### config.mk
export PLATFORM = asap7
export DESIGN_NAME = spi_adc_responder
export DESIGN_NICKNAME = d
export VERILOG_FILES = /design/src/rtl/spi_adc_responder.sv
export SDC_FILE = /design/constraint.sdc
export NUM_CORES = 1
export LEC_CHECK = 0
export ABC_AREA = 1
export BUFFER_PORTS_ARGS = -buffer_cell BUFx4_ASAP7_75t_R
export CELL_PAD_IN_SITES_DETAIL_PLACEMENT = 0
export CELL_PAD_IN_SITES_GLOBAL_PLACEMENT = 1
export CORE_ASPECT_RATIO = 1.75
export CORE_MARGIN = 3
export CORE_UTILIZATION = 52
export CORNER = BC
export CTS_CLUSTER_SIZE = 40
export DETAILED_ROUTE_END_ITERATION = 10
export GPL_ROUTABILITY_DRIVEN = 1
export GPL_TIMING_DRIVEN = 0
export PLACE_DENSITY = 0.95
export SYNTH_ARGS = -nofsm -noshare
export SYNTH_HDL_FRONTEND = slang
export SYNTH_SLANG_ARGS = --single-unit
### constraint.sdc
# times in ps, capacitances in fF
create_clock -name sysclk -period 455 [get_ports sysclk]
set_clock_uncertainty 20 [all_clocks]
set_input_delay 22.75 -clock sysclk [delete_from_list [all_inputs] [get_ports sysclk]]
set_output_delay 22.75 -clock sysclk [all_outputs]
set_load 2 [all_outputs]
### src/rtl/spi_adc_responder.sv
`default_nettype none
// ============================================================================
// Module   : spi_adc_responder
// Purpose  : SPI responder that emulates an ADCS7476-style 12-bit ADC,
//            including the power-down/power-up frame protocol.
// Revision : 1.0
// ============================================================================
module spi_adc_responder #(
    parameter int DATA_BITS    = 12,
    parameter int LEAD_ZEROS   = 4,
    parameter int SYNC_STAGES  = 2,
    parameter int PD_MIN_EDGES = 2,
    parameter int PD_MAX_EDGES = 10
) (
    input  logic                 sysclk,
    input  logic                 rst_n,
    input  logic                 spi_sclk,
    input  logic                 spi_cs_n,
    output logic                 spi_sdata_o,
    output logic                 spi_sdata_t,
    input  logic [DATA_BITS-1:0] sample_data,
    input  logic                 sample_valid,
    output logic                 powered_up,
    output logic                 frame_done,
    output logic                 frame_data_valid,
    output logic [4:0]           frame_edges,
    output logic                 pd_entered,
    output logic                 stale
);

    localparam int FRAME_BITS = LEAD_ZEROS + DATA_BITS;

    typedef enum logic [1:0] {
        ST_IDLE  = 2'd0,
        ST_SHIFT = 2'd1,
        ST_TAIL  = 2'd2
    } state_t;

    logic [SYNC_STAGES-1:0] r_sclk_sync;
    logic [SYNC_STAGES-1:0] r_cs_sync;
    logic                   r_sclk_d;
    logic                   r_cs_d;
    logic [SYNC_STAGES:0]   r_settle;
    logic                   r_armed;

    state_t                 r_state;
    logic [FRAME_BITS-1:0]  r_shift;
    logic [4:0]             r_edges;
    logic                   r_fdv_next;
    logic [DATA_BITS-1:0]   r_hold;
    logic                   r_fresh;

    logic                   w_sclk_fall;
    logic                   w_cs_fall;
    logic                   w_cs_rise;
    logic [FRAME_BITS-1:0]  w_frame_word;

    assign w_sclk_fall  = r_sclk_d & ~r_sclk_sync[SYNC_STAGES-1];
    assign w_cs_fall    = r_cs_d & ~r_cs_sync[SYNC_STAGES-1];
    assign w_cs_rise    = ~r_cs_d & r_cs_sync[SYNC_STAGES-1];
    assign w_frame_word = powered_up ? {{LEAD_ZEROS{1'b0}}, r_hold} : '0;

    // Synchronizers reset high, so arming waits until the chain has flushed
    // real pin samples; otherwise a CS_N held low through reset looks like a fall.
    always_ff @(posedge sysclk or negedge rst_n) begin
        if (!rst_n) begin
            r_sclk_sync <= '1;
            r_cs_sync   <= '1;
            r_sclk_d    <= 1'b1;
            r_cs_d      <= 1'b1;
            r_settle    <= '0;
            r_armed     <= 1'b0;
        end else begin
            r_sclk_sync <= {r_sclk_sync[SYNC_STAGES-2:0], spi_sclk};
            r_cs_sync   <= {r_cs_sync[SYNC_STAGES-2:0], spi_cs_n};
            r_sclk_d    <= r_sclk_sync[SYNC_STAGES-1];
            r_cs_d      <= r_cs_sync[SYNC_STAGES-1];
            r_settle    <= {r_settle[SYNC_STAGES-1:0], 1'b1};
            if (r_settle[SYNC_STAGES] && r_cs_sync[SYNC_STAGES-1])
                r_armed <= 1'b1;
        end
    end

    always_ff @(posedge sysclk or negedge rst_n) begin
        if (!rst_n) begin
            r_state          <= ST_IDLE;
            r_shift          <= '0;
            r_edges          <= '0;
            r_fdv_next       <= 1'b0;
            r_hold           <= '0;
            r_fresh          <= 1'b0;
            spi_sdata_o      <= 1'b0;
            spi_sdata_t      <= 1'b1;
            powered_up       <= 1'b0;
            frame_done       <= 1'b0;
            frame_data_valid <= 1'b0;
            frame_edges      <= '0;
            pd_entered       <= 1'b0;
            stale            <= 1'b0;
        end else begin
            frame_done <= 1'b0;
            pd_entered <= 1'b0;
            stale      <= 1'b0;

            if (sample_valid) begin
                r_hold  <= sample_data;
                r_fresh <= 1'b1;
            end

            case (r_state)
                ST_IDLE: begin
                    if (r_armed && w_cs_fall) begin
                        r_state     <= ST_SHIFT;
                        r_shift     <= w_frame_word;
                        r_fdv_next  <= powered_up;
                        r_edges     <= '0;
                        spi_sdata_o <= w_frame_word[FRAME_BITS-1];
                        spi_sdata_t <= 1'b0;
                        stale       <= ~r_fresh;
                        if (!sample_valid)
                            r_fresh <= 1'b0;
                    end
                end
                ST_SHIFT, ST_TAIL: begin
                    if (w_cs_rise) begin
                        r_state     <= ST_IDLE;
                        spi_sdata_o <= 1'b0;
                        spi_sdata_t <= 1'b1;
                        frame_done  <= 1'b1;
                        frame_edges <= r_edges;
                        // Short frames never deliver a complete sample.
                        if (r_edges >= 5'(PD_MAX_EDGES)) begin
                            if (!powered_up) begin
                                powered_up       <= 1'b1;
                                frame_data_valid <= 1'b0;
                            end else begin
                                frame_data_valid <= r_fdv_next;
                            end
                        end else begin
                            frame_data_valid <= 1'b0;
                            if (r_edges >= 5'(PD_MIN_EDGES) && powered_up) begin
                                powered_up <= 1'b0;
                                pd_entered <= 1'b1;
                            end
                        end
                    end else if (w_sclk_fall) begin
                        if (r_edges != 5'(FRAME_BITS))
                            r_edges <= r_edges + 5'd1;
                        if (r_state == ST_SHIFT) begin
                            if (r_edges < 5'(FRAME_BITS - 1)) begin
                                r_shift     <= r_shift << 1;
                                spi_sdata_o <= r_shift[FRAME_BITS-2];
                            end else begin
                                spi_sdata_o <= 1'b0;
                                spi_sdata_t <= 1'b1;
                                r_state     <= ST_TAIL;
                            end
                        end
                    end
                end
                default: r_state <= ST_IDLE;
            endcase
        end
    end

endmodule
`default_nettype wire
After elaboration in Yosys (flattened, before gate mapping)
Cells that the tools add are included.
{"block": "totals", "regBits": 58, "output_inout_bits": 12, "inputBits": 17, "wordCells": 104}
{"block": "op_classes", "n_reduce_logical": 15, "magnitude_cmp": 3, "n_eq_ne": 12, "n_bitwise": 7, "addsub": 1, "n_mux": 46}
{"operator": "15-bit 2-to-1 mux", "n": 5}
{"operator": "15-bit one-hot mux with 2 select lines", "n": 1}
{"operator": "1-bit 2-to-1 mux", "n": 26}
{"operator": "5-bit 2-to-1 mux", "n": 4}
{"operator": "12-bit 2-to-1 mux", "n": 1}
{"operator": "2-bit != test (second input constant)", "n": 6}
{"operator": "2-bit 2-to-1 mux", "n": 5}
{"operator": "5-bit one-hot mux with 2 select lines", "n": 1}
{"operator": "5-bit AND reduction", "n": 2}
{"operator": "3-bit != test (second input constant)", "n": 3}
{"operator": "4-bit AND reduction", "n": 2}
{"operator": "6-bit AND reduction", "n": 1}
{"operator": "5-bit by 1-bit adder with 5-bit output (second input constant)", "n": 1}
{"operator": "5-bit by 2-bit greater-or-equal comparator with 1-bit output (second input constant)", "n": 1}
{"operator": "5-bit by 4-bit greater-or-equal comparator with 1-bit output (second input constant)", "n": 1}
{"operator": "5-bit by 4-bit < comparator with 1-bit output (second input constant)", "n": 1}
{"operator": "5-bit != test (second input constant)", "n": 1}
{"operator": "1-bit NOT", "n": 4}
{"operator": "1-bit one-hot mux with 2 select lines", "n": 2}
{"operator": "2-bit one-hot mux with 2 select lines", "n": 1}
{"operator": "2-bit AND reduction", "n": 2}
{"operator": "2-bit nonzero test", "n": 2}
{"operator": "1-bit AND", "n": 3}
{"operator": "1-bit logical AND", "n": 3}
{"operator": "5 further kinds", "n": 5}

Longest topological paths before layout
Gate-level depths: netlist (run 1).
{"block": "depth", "word_depth": 6, "ltp_mapped": 8, "depth_no_buf": 8}

Worst setup path before layout (run 1)
Ideal clock, no wire load.
{"block": "synth_timing", "path_kind": "register -> register", "start": "reg r_edges[1]", "end": "reg r_shift[10]", "stages_incl_launch_ff": 7, "n_path_buf": 1, "arrival_time_ps": 178.9, "setup_slack_ps": 241.1, "period_less_slack_ps": 213.9, "required_ps": 420.0, "setup_ps": 15.0, "cell_sequence": "DFFASRHQNx1 -> NOR2x2 -> AOI21x1 -> OAI21x1 -> BUFx4f -> NOR3x1 -> NOR2x1"}
{"block": "synth_via", "elab_chain_len": 3}
{"item": "start, declared", "line_no": "48", "rtl": "logic [4:0] r_edges;"}
{"item": "start signal, assigned", "line_no": "148", "rtl": "r_edges <= r_edges + 5'd1;"}
{"item": "5-bit by 4-bit < comparator with 1-bit output", "line_no": "150", "rtl": "if (r_edges < 5'(FRAME_BITS - 1)) begin"}
{"item": "2-bit != test (no line)"}
{"item": "6-bit AND reduction (no line)"}
{"item": "end signal, assigned", "line_no": "114", "rtl": "r_shift <= w_frame_word;"}
{"item": "end signal, assigned", "line_no": "151", "rtl": "r_shift <= r_shift << 1;"}
{"item": "end, declared", "line_no": "47", "rtl": "logic [FRAME_BITS-1:0] r_shift;"}
Every way passes these cells.
A chain may end at the register's enable or synchronous reset.

Worst setup path after layout (run 1)
{"block": "layout_timing", "start": "reg r_edges[1]", "end": "reg r_shift[7]"}
Same word-level chain as after synthesis.

==> results of run 1 <==
==> layer usage <==
layer | vias up | GRT usage | wire, um
M1 | 1210 | - | -
M2 | 1590 | 0.0813 | 265
M3 | 94 | 0.0919 | 425
M4 | 21 | 0.0252 | 81
M5 | 0 | 0.0149 | 24
M6 | 0 | 0 | 0
M7 | - | 0 | 0
==> per-stage QoR <==
stage          total power, mW  utilization  setup WS [ps]  cells
3_5_place_dp             0.708        0.637            222    487
6_report                 0.900        0.706            219    553
2_1_floorplan            0.649            -            241    372
4_1_cts                  0.904        0.706            220    553
3_3_place_gp             0.703        0.637            223    487
5_1_grt                  0.934        0.706            212    553
==> Yosys cell counts <==
library cell | number | area share
AND2x2 | 2 | 0.0039
TIEHIx1 | 1 | 0.00097
BUFx2 | 7 | 0.011
OA21x2 | 1 | 0.0023
BUFx4f | 2 | 0.0052
NAND2x1 | 34 | 0.066
NOR2x1 | 50 | 0.097
OR4x1 | 1 | 0.0023
AO21x1 | 23 | 0.044
NOR2x2 | 1 | 0.0032
NAND2x2 | 1 | 0.0032
INVx3 | 1 | 0.0016
AOI21x1 | 16 | 0.041
DFFASRHQNx1 | 58 | 0.49
BUFx3 | 4 | 0.0077
INVx1 | 48 | 0.046
NOR3x1 | 13 | 0.046
AND3x1 | 4 | 0.0077
XOR2x2 | 1 | 0.0035
NAND3x1 | 2 | 0.0071
BUFx6f | 2 | 0.0064
OAI22x1 | 1 | 0.0032
OAI21x1 | 37 | 0.095
INVx2 | 1 | 0.0013
XNOR2x1 | 1 | 0.0039
OR2x2 | 2 | 0.0039
==> worst max-delay path, cell delays in order, from the launching register on <==
cell	delay (ps)
DFFASRHQNx1	60
NOR2x2	21
AOI21x1	19
OAI21x1	38
BUFx4f	32
NOR3x1	18
NOR2x1	10
==> worst paths after layout <==
path                              start              to  slack [ps]  cells past startpoint
setup / recovery             r_edges[1]      r_shift[7]         219                      6
hold / removal             sample_valid       r_hold[1]           4                      5
setup reg to reg             r_edges[1]      r_shift[7]         219                      6
hold reg to reg            r_cs_sync[0]    r_cs_sync[1]          12                      1
max in group asynchronous         rst_n     r_shift[14]         341                      5
min in group asynchronous         rst_n  r_sclk_sync[0]           9                      5
==> final cells by class <==
class / count / area share
tie: 59 / 0.0438
clock buffer: 14 / 0.0334
tap: 88 / 0.0436
sequential: 58 / 0.373
buffer: 15 / 0.0235
inverter: 50 / 0.0379
multi-input combinational: 190 / 0.333
timing repair buffer: 77 / 0.109
clock inverter: 2 / 0.00272
==> repair_timing <==
action,CTS,global route
hold buffers,50,0
endpoints found under the hold margin,72,0
gates resized for setup,0,0
==> logic make-up after synthesis <==
| kind of cell | share of synthesized area |
|---|---|
| XOR/XNOR | 0.00741 |
| AO/OA/AOI/OAI | 0.186 |
| AND/OR/NAND/NOR | 0.240 |
| flip-flops | 0.486 |
| buffers and inverters | 0.0799 |
| other | 0.000966 |
==> report_power, final <==
group	switching, mW	internal (mW)
clock	0.0731	0.113
combinational	0.295	0.162
sequential	0.0378	0.218
total	0.406	0.494
==> sequential cells by signal, indices dropped and copies added, names as in the netlist, 2 cells and up <==
name,count
r_shift,15
frame_edges,5
r_edges,5
r_hold,12
r_settle,3
r_sclk_sync,2
r_state,2
r_cs_sync,2
==> run metrics, run 1 <==
row count=44; largest fanout on the critical path=10; DR iter-0 viols=roughly 70; IO Pins=29; CTS clk-pin slew, worst paths=around 15 ps; CTS tree=done; Worst Max-Slew Pin Slew=162 ps; YS warnings=1; RSZ-0062 raised after global routing=false; Final Max Tran Viols=0; area of the multi-input gates=19.6 um^2; CTS max path bufs=2; input/output buffers=27; status=completed; CP endpoint kind=register; commonest non-fill, non-tap cells in the layout=59 x TIEHIx1, 58 x DFFASRHQNx1, 57 x BUFx2; synthesis-to-finish area growth=30.1%; Fin. Hold Viols=0; VDD IR max=4.41 mV; Final Cycle Share=0.520; Synth Register Bits=58; Antenna Nets Post-Route=0; placer congestion estimate=0.513; initial core utilization=0.543; Final setup viols=0; die footprint=239 um^2; PwrDens=~15000 nW/um^2; Worst setup SP type=register; Die Width=13.1 um; Rel. slew slack=0.493; pin count of the biggest net entering global routing=between 50 and 60; clock sink count=58; Total Routing Usage GR=0.0439; vias in the first global route=2920; Lkg Pwr=26.9 nW; Finished Cell Area=58.9 um^2; core region area=83.4 um^2; first drt pass iteration count=2; Filler Cell Count=443; H-tree levels=3; first-pass GRT wire length=roughly 1400 um; Final min period=236 ps; worst min-delay path class=input pin to register; commonest non-fill, non-tap cell in the layout=TIEHIx1; # DRC=0; HPWL after DPL=roughly 580 um; Max Fclk=approximately 4200 MHz; Num CTS Buffers=9; Required @ worst endpoint=about 470 ps; Post-CTS Setup Bufs=0; drt wl/cell=1.44 um; crit path DAT=248 ps; syn_area_per_cell=0.144 um^2; Post-DP Area=around 53 um^2; worst skew pair latency=46 ps; Hold Slack=~4.4 ps; Die Height=18.3 um; Root Buffer=BUFx4; Syn Std Cell Area=~45 um^2; Via-to-Cell Ratio=approximately 5.3; # diodes=0; Seq/Total Area, Yosys=0.486; nets@finish=477; share of post-route cells with drive strength above 1=0.254; Sequential Area=22.0 um^2; Distinct cells, synth=26; grt ovf=0; Synth Instances=314; maxcap violations=0; via count=2915; TNS Setup=0 ps; Crit Path Class=register to register; WL final=796 um
(Power assumes the default switching activity.)
==> run 2: changes to the inputs <==
- CORE_UTILIZATION: 52 -> 49
- PLACE_DENSITY: 0.95 -> 0.93
- clock period: 455 -> 220 ps (I/O delays scaled with it)
==> run 2 against run 1 <==
  * Power grew 110%
  * Core utilization fell by 2.5 points
  * Global-route usage decreased by 0.073 points
  * Design area grew 4.0%
  * Worst setup slack got worse by 210 ps
  * Via count up 5.6%
  * Combinational power is 120% higher
  * Sequential power is 110% higher
  * Worst hold slack improved by 2.0 ps
  * Sequential cell count unchanged
  * Critical path type unchanged
  * Highest routed layer unchanged
==> run metrics, run 2 (synthesized netlist as in run 1, its figures left out) <==
status=completed; Layout Utilization=0.681 (-0.0249); IO Pins=29 (unchanged); Final setup viols=0 (unchanged); RSZ-0062 raised after global routing=true; nets@finish=503 (+5.5%); via count=3078 (+5.6%); Fin. Hold Viols=0 (unchanged); Required @ worst endpoint=232 ps (-235 ps); Max Fclk=4630 MHz (+9.4%); first drt pass iteration count=2 (unchanged); maxcap violations=0 (unchanged); share of post-route cells with drive strength above 1=0.295 (+0.0416); M4 wire length=68 um (-16%); Num CTS Buffers=9 (unchanged); pin count of the biggest net entering global routing=59 (+13%); worst min-delay path class=input pin to register; flip-flop count of the largest register after layout=15 (unchanged); PwrDens=31400 nW/um^2 (+110%); HPWL after DPL=595 um (+2.0%); CTS tree=done; Final Max Tran Viols=0 (unchanged); initial core utilization=0.504 (-0.0391); WL final=846 um (+6.3%); # diodes=0 (unchanged); Die Width=13.3 um (+1.6%); H-tree levels=3 (unchanged); commonest non-fill, non-tap cell in the layout=BUFx2; Via-to-Cell Ratio=5.28 (+0.16%); row count=46 (+4.5%); Total Routing Usage GR=0.0431 (-0.000735); clock sink count=58 (unchanged); Final min period=216 ps (-20.3 ps); input/output buffers=27 (unchanged); CTS clk-pin slew, worst paths=15 ps (about the same); Die Height=18.7 um (+2.0%); pre-CTS setup slack=-12.6 ps (-235 ps); VDD IR max=10.5 mV (+140%); # DRC=0 (unchanged); Rel. slew slack=0.369 (-0.124); first-pass GRT wire length=1400 um (+2.3%); placer congestion estimate=0.519 (+1.2%); CTS max path bufs=2 (unchanged); worst skew pair latency=45 ps (about the same); Most flops, register=r_shift; Worst setup SP type=register; Worst Max-Slew Pin Slew=202 ps (+39.7 ps); largest fanout on the critical path=10 (unchanged); Hold Slack=6.40 ps (+2.01 ps); die footprint=248 um^2 (+3.7%); core region area=89.9 um^2 (+7.8%); Final Cycle Share=0.982 (+0.463); DR iter-0 viols=84 (+17%); Lkg Pwr=29.1 nW (+8.1%); final worst slack=3.89 ps (-215 ps); synthesis-to-finish area growth=35.3%; M3 wire length=484 um (+14%); CP endpoint kind=register; grt ovf=0 (unchanged); largest registers=r_shift (15), r_hold (12); Antenna Nets Post-Route=0 (unchanged); vias in the first global route=3021 (+3.5%); M2 Wirelength=274 um (+3.4%); Root Buffer=BUFx4; drt wl/cell=1.45 um (+0.81%); crit path DAT=228 ps (-21 ps); TNS Setup=0 ps (unchanged); Crit Path Class=register to register; commonest non-fill, non-tap cells in the layout=70 x BUFx2, 59 x TIEHIx1, 58 x DFFASRHQNx1
-- run 2: what timing repair did --
| item | in CTS | in global routing |
|---|---|---|
| endpoints found under the hold margin | 73 | 0 |
| pin swaps | 3 | 1 |
| hold buffers | 63 | 0 |
| setup buffers | 5 | 8 |
| setup endpoints to repair | 23 | 7 |
| gates resized for setup | 0 | 5 |
-- run 2: where the power goes --
group          internal (mW)  switching [mW]  leakage [nW]
Sequential             0.452          0.0728          6.51
Clock                  0.230           0.141          1.69
Combinational          0.388           0.636          20.9
-- run 2: path summary, 6_finish.rpt --
path | endpoint | depth (start not counted) | start | slack [ps]
hold reg to reg | r_cs_sync[1] | 1 | r_cs_sync[0] | 12
min in group asynchronous | frame_edges[0] | 3 | rst_n | 10
hold / removal | r_hold[0] | 6 | sample_valid | 6
max in group asynchronous | r_sclk_sync[1] | 3 | rst_n | 85
setup reg to reg | frame_edges[1] | 6 | r_state[1] | 4
setup / recovery | frame_edges[1] | 6 | r_state[1] | 4
-- run 2: metrics by stage --
stage / cell area [um^2] / instances / total power, mW
finish: 61.2 / 583 / 1.92
global route: 61.2 / 583 / 1.99
CTS: 60.4 / 575 / 1.90
detailed placement: 53.2 / 491 / 1.47
global placement: 53.2 / 491 / 1.45
floorplan: 47.8 / 372 / 1.34
-- run 2: critical path, stage by stage (launching register included) --
cell and delay [ps]:
DFFASRHQNx1 56, XNOR2x1 31, BUFx6f 23, NOR2x1 21, BUFx4f 26, NOR2x1 9
AO21x1 12
-- run 2: final cells by class --
class | count | area (um^2)
Buffer | 15 | 1.47
Timing Repair Buffer | 103 | 8.54
Inverter | 50 | 2.23
Fill cell | 469 | 28.6
Tap cell | 92 | 2.68
Tie cell | 59 | 2.58
Sequential cell | 58 | 22.0
Multi-Input combinational cell | 190 | 19.7
Clock buffer | 16 | 2.06
-- run 2: routing by layer --
| metal | part of all wire | vias to the layer above | global-route usage |
|---|---|---|---|
| M1 | - | 1263 | - |
| M2 | 0.32 | 1694 | 0.0728 |
| M3 | 0.57 | 103 | 0.101 |
| M4 | 0.080 | 18 | 0.0199 |
| M5 | 0.024 | 0 | 0.0142 |
| M6 | 0 | 0 | 0 |
| M7 | 0 | - | 0 |
==> run 3: changes to the inputs <==
- CORE_ASPECT_RATIO: 1.75 -> 1.1
==> run 3 against run 2 <==
  * Sequential power decreased by 1%
  * Cell count down 4.3%
  * Count of clock-buffer cells in the layout down 3
  * Worst setup slack lost 0.96 ps
  * Critical path depth did not move
  * Sequential cell count stayed put
  * First-iteration DRC count is 70% lower
  * Core utilization is 0.67 points lower
  * Critical path type unchanged
  * Highest routed layer unchanged
==> run metrics, run 3 (synthesized netlist as in run 1, its figures left out) <==
status=completed; H-tree levels=3 (unchanged); critical-path cell list=INVx1 -> AOI21x1 -> OAI21x1 -> BUFx4f -> NOR3x1 -> NOR2x1; CTS tree=done; Int Power=0.992 mW (-7.3%); via count=3068 (-0.32%); Num CTS Buffers=9 (unchanged); input/output buffers=27 (unchanged); largest registers=r_shift (15), r_hold (12); Lkg Pwr=28.0 nW (-3.6%); combinational share of power=0.554 (+0.021); Worst setup SP type=register; Max Fclk=4610 MHz (-0.44%); CTS clk-pin slew, worst paths=21 ps (+6 ps); crit path DAT=229 ps (+2 ps); Seq pwr share=0.283 (+0.010); Final min period=217 ps (+0.960 ps); switch share=0.460 (+0.0173); Critical Path Max Stage Delay=56 ps (about the same); HPWL after DPL=561 um (-5.7%); flip-flop count of the largest register after layout=15 (unchanged); Inst Count DP=471 (-4.1%); nets@finish=500 (-0.60%); depth of the worst hold-timing path=6 (unchanged); Filler Cell Count=446 (-4.9%); worst skew pair latency=46 ps (about the same); die footprint=244 um^2 (-1.8%); RSZ-0062 raised after global routing=true; Die Height=16.1 um (-14%); Final Cycle Share=0.987 (+0.00436); Post-DP Area=52.7 um^2 (-1.1%); DR iter-0 viols=25 (-70%); commonest non-fill, non-tap cell in the layout=BUFx2; # DRC=0 (unchanged); post-route insts no fill=558 (-4.3%); initial core utilization=0.510 (+0.00662); CP endpoint kind=register; clock sink count=58 (unchanged); Fin. Hold Viols=0 (unchanged); placer congestion estimate=0.559 (+7.7%); synthesis-to-finish area growth=32.2%; Required @ worst endpoint=232 ps (about the same); share of post-route cells with drive strength above 1=0.288 (-0.00725); largest fanout on the critical path=10 (unchanged); maxcap violations=0 (unchanged); switching power total=0.844 mW (-0.63%); core region area=88.7 um^2 (-1.3%); first-pass GRT wire length=1400 um (about the same); WL final=826 um (-2.4%); Root Buffer=BUFx2; Slowest-stage cell, CP=DFFASRHQNx1; drt wl/cell=1.48 um (+2.0%); Total Routing Usage GR=0.0436 (+0.000462); IO Pins=29 (unchanged); worst min-delay path class=input pin to register; Rel. slew slack=0.381 (+0.0119); Most flops, register=r_shift; Antenna Nets Post-Route=0 (unchanged); Clock power frac=0.164 (-0.029); Die Width=15.2 um (+14%); # diodes=0 (unchanged); CTS max path bufs=2 (unchanged); FF-to-FF path depth=6 (unchanged); Via-to-Cell Ratio=5.50 (+4.1%); vias in the first global route=3016 (-0.17%); PwrDens=30700 nW/um^2 (-2.2%); pin count of the biggest net entering global routing=59 (unchanged); first drt pass iteration count=2 (unchanged); row count=36 (-22%); Crit Path Class=register to register; grt ovf=0 (unchanged); Final setup viols=0 (unchanged); commonest non-fill, non-tap cells in the layout=77 x BUFx2, 59 x TIEHIx1, 58 x DFFASRHQNx1; Final Max Tran Viols=0 (unchanged); VDD IR max=12.1 mV (+15%); Worst Max-Slew Pin Slew=198 ps (-3.81 ps); Finished Cell Area=59.9 um^2 (-2.3%)
run 3: path summary, 6_finish.rpt:
check                               start  slack, ps             end
max reg2reg                    r_edges[4]          3      r_shift[6]
max in group asynchronous           rst_n         94  r_sclk_sync[0]
min                          sample_valid          5       r_hold[1]
min reg2reg                r_sclk_sync[0]          9  r_sclk_sync[1]
min in group asynchronous           rst_n         11      r_state[0]
max                            r_edges[4]          3      r_shift[6]
run 3: through the flow:
| stage | setup WS [ps] | power (mW) | hold WS, ps | TNS, ps | utilization |
|---|---|---|---|---|---|
| 4_1_cts | 0.745 | 1.81 | 2.93 | 0 | 0.669 |
| 5_1_grt | -3.61 | 1.90 | 3.84 | -18.5 | 0.675 |
| 6_report | 2.93 | 1.84 | 4.73 | 0 | 0.675 |
| 3_5_place_dp | -12.9 | 1.46 | -2.62 | -123 | 0.594 |
| 2_1_floorplan | 6.11 | 1.34 | -34.8 | 0 | - |
| 3_3_place_gp | -11.0 | 1.45 | -2.66 | -94.8 | 0.594 |
run 3: worst max-delay path, delay by kind of cell (launching register included):
family          cells  cell delay (ps)
simple gates        2               27
buf+inv             2               53
flops               1               56
compound gates      2               45
run 3: metal layers:
layer  up-vias  wire length (um)  global-route usage  share of wire
M1        1254                 -                   -              -
M2        1685               319              0.0897           0.39
M3         111               412              0.0872           0.50
M4          18                75              0.0223          0.091
M5           0                18              0.0132          0.022
M6           0                 0                   0              0
M7           -                 0                   0              0
run 3: final cells by class:
cell class | count | area (um^2) | area share
clock buffer | 13 | 1.47 | 0.0246
clock inverter | 1 | 0.0729 | 0.00122
timing repair buffer | 100 | 8.22 | 0.137
multi-input combinational | 190 | 19.7 | 0.329
tap | 72 | 2.10 | 0.0351
buffer | 15 | 1.50 | 0.0251
inverter | 50 | 2.23 | 0.0373
sequential | 58 | 22.0 | 0.367
tie | 59 | 2.58 | 0.0431
run 3: repair_timing:
action / in CTS / in global routing
setup buffers: 6 / 4
endpoints found under the hold margin: 73 / 0
gates resized for setup: 0 / 7
hold buffers: 63 / 0
setup endpoints to repair: 20 / 27
pin swaps: 2 / 0
run 3: power by group through the flow:
stage / Clock, mW / Sequential [mW] / Combinational [mW]
floorplan: 0 / 0.529 / 0.812
global placement: 0 / 0.536 / 0.915
detailed placement: 0 / 0.537 / 0.923
CTS: 0.301 / 0.521 / 0.983
global route: 0.315 / 0.525 / 1.06
finish: 0.301 / 0.519 / 1.02
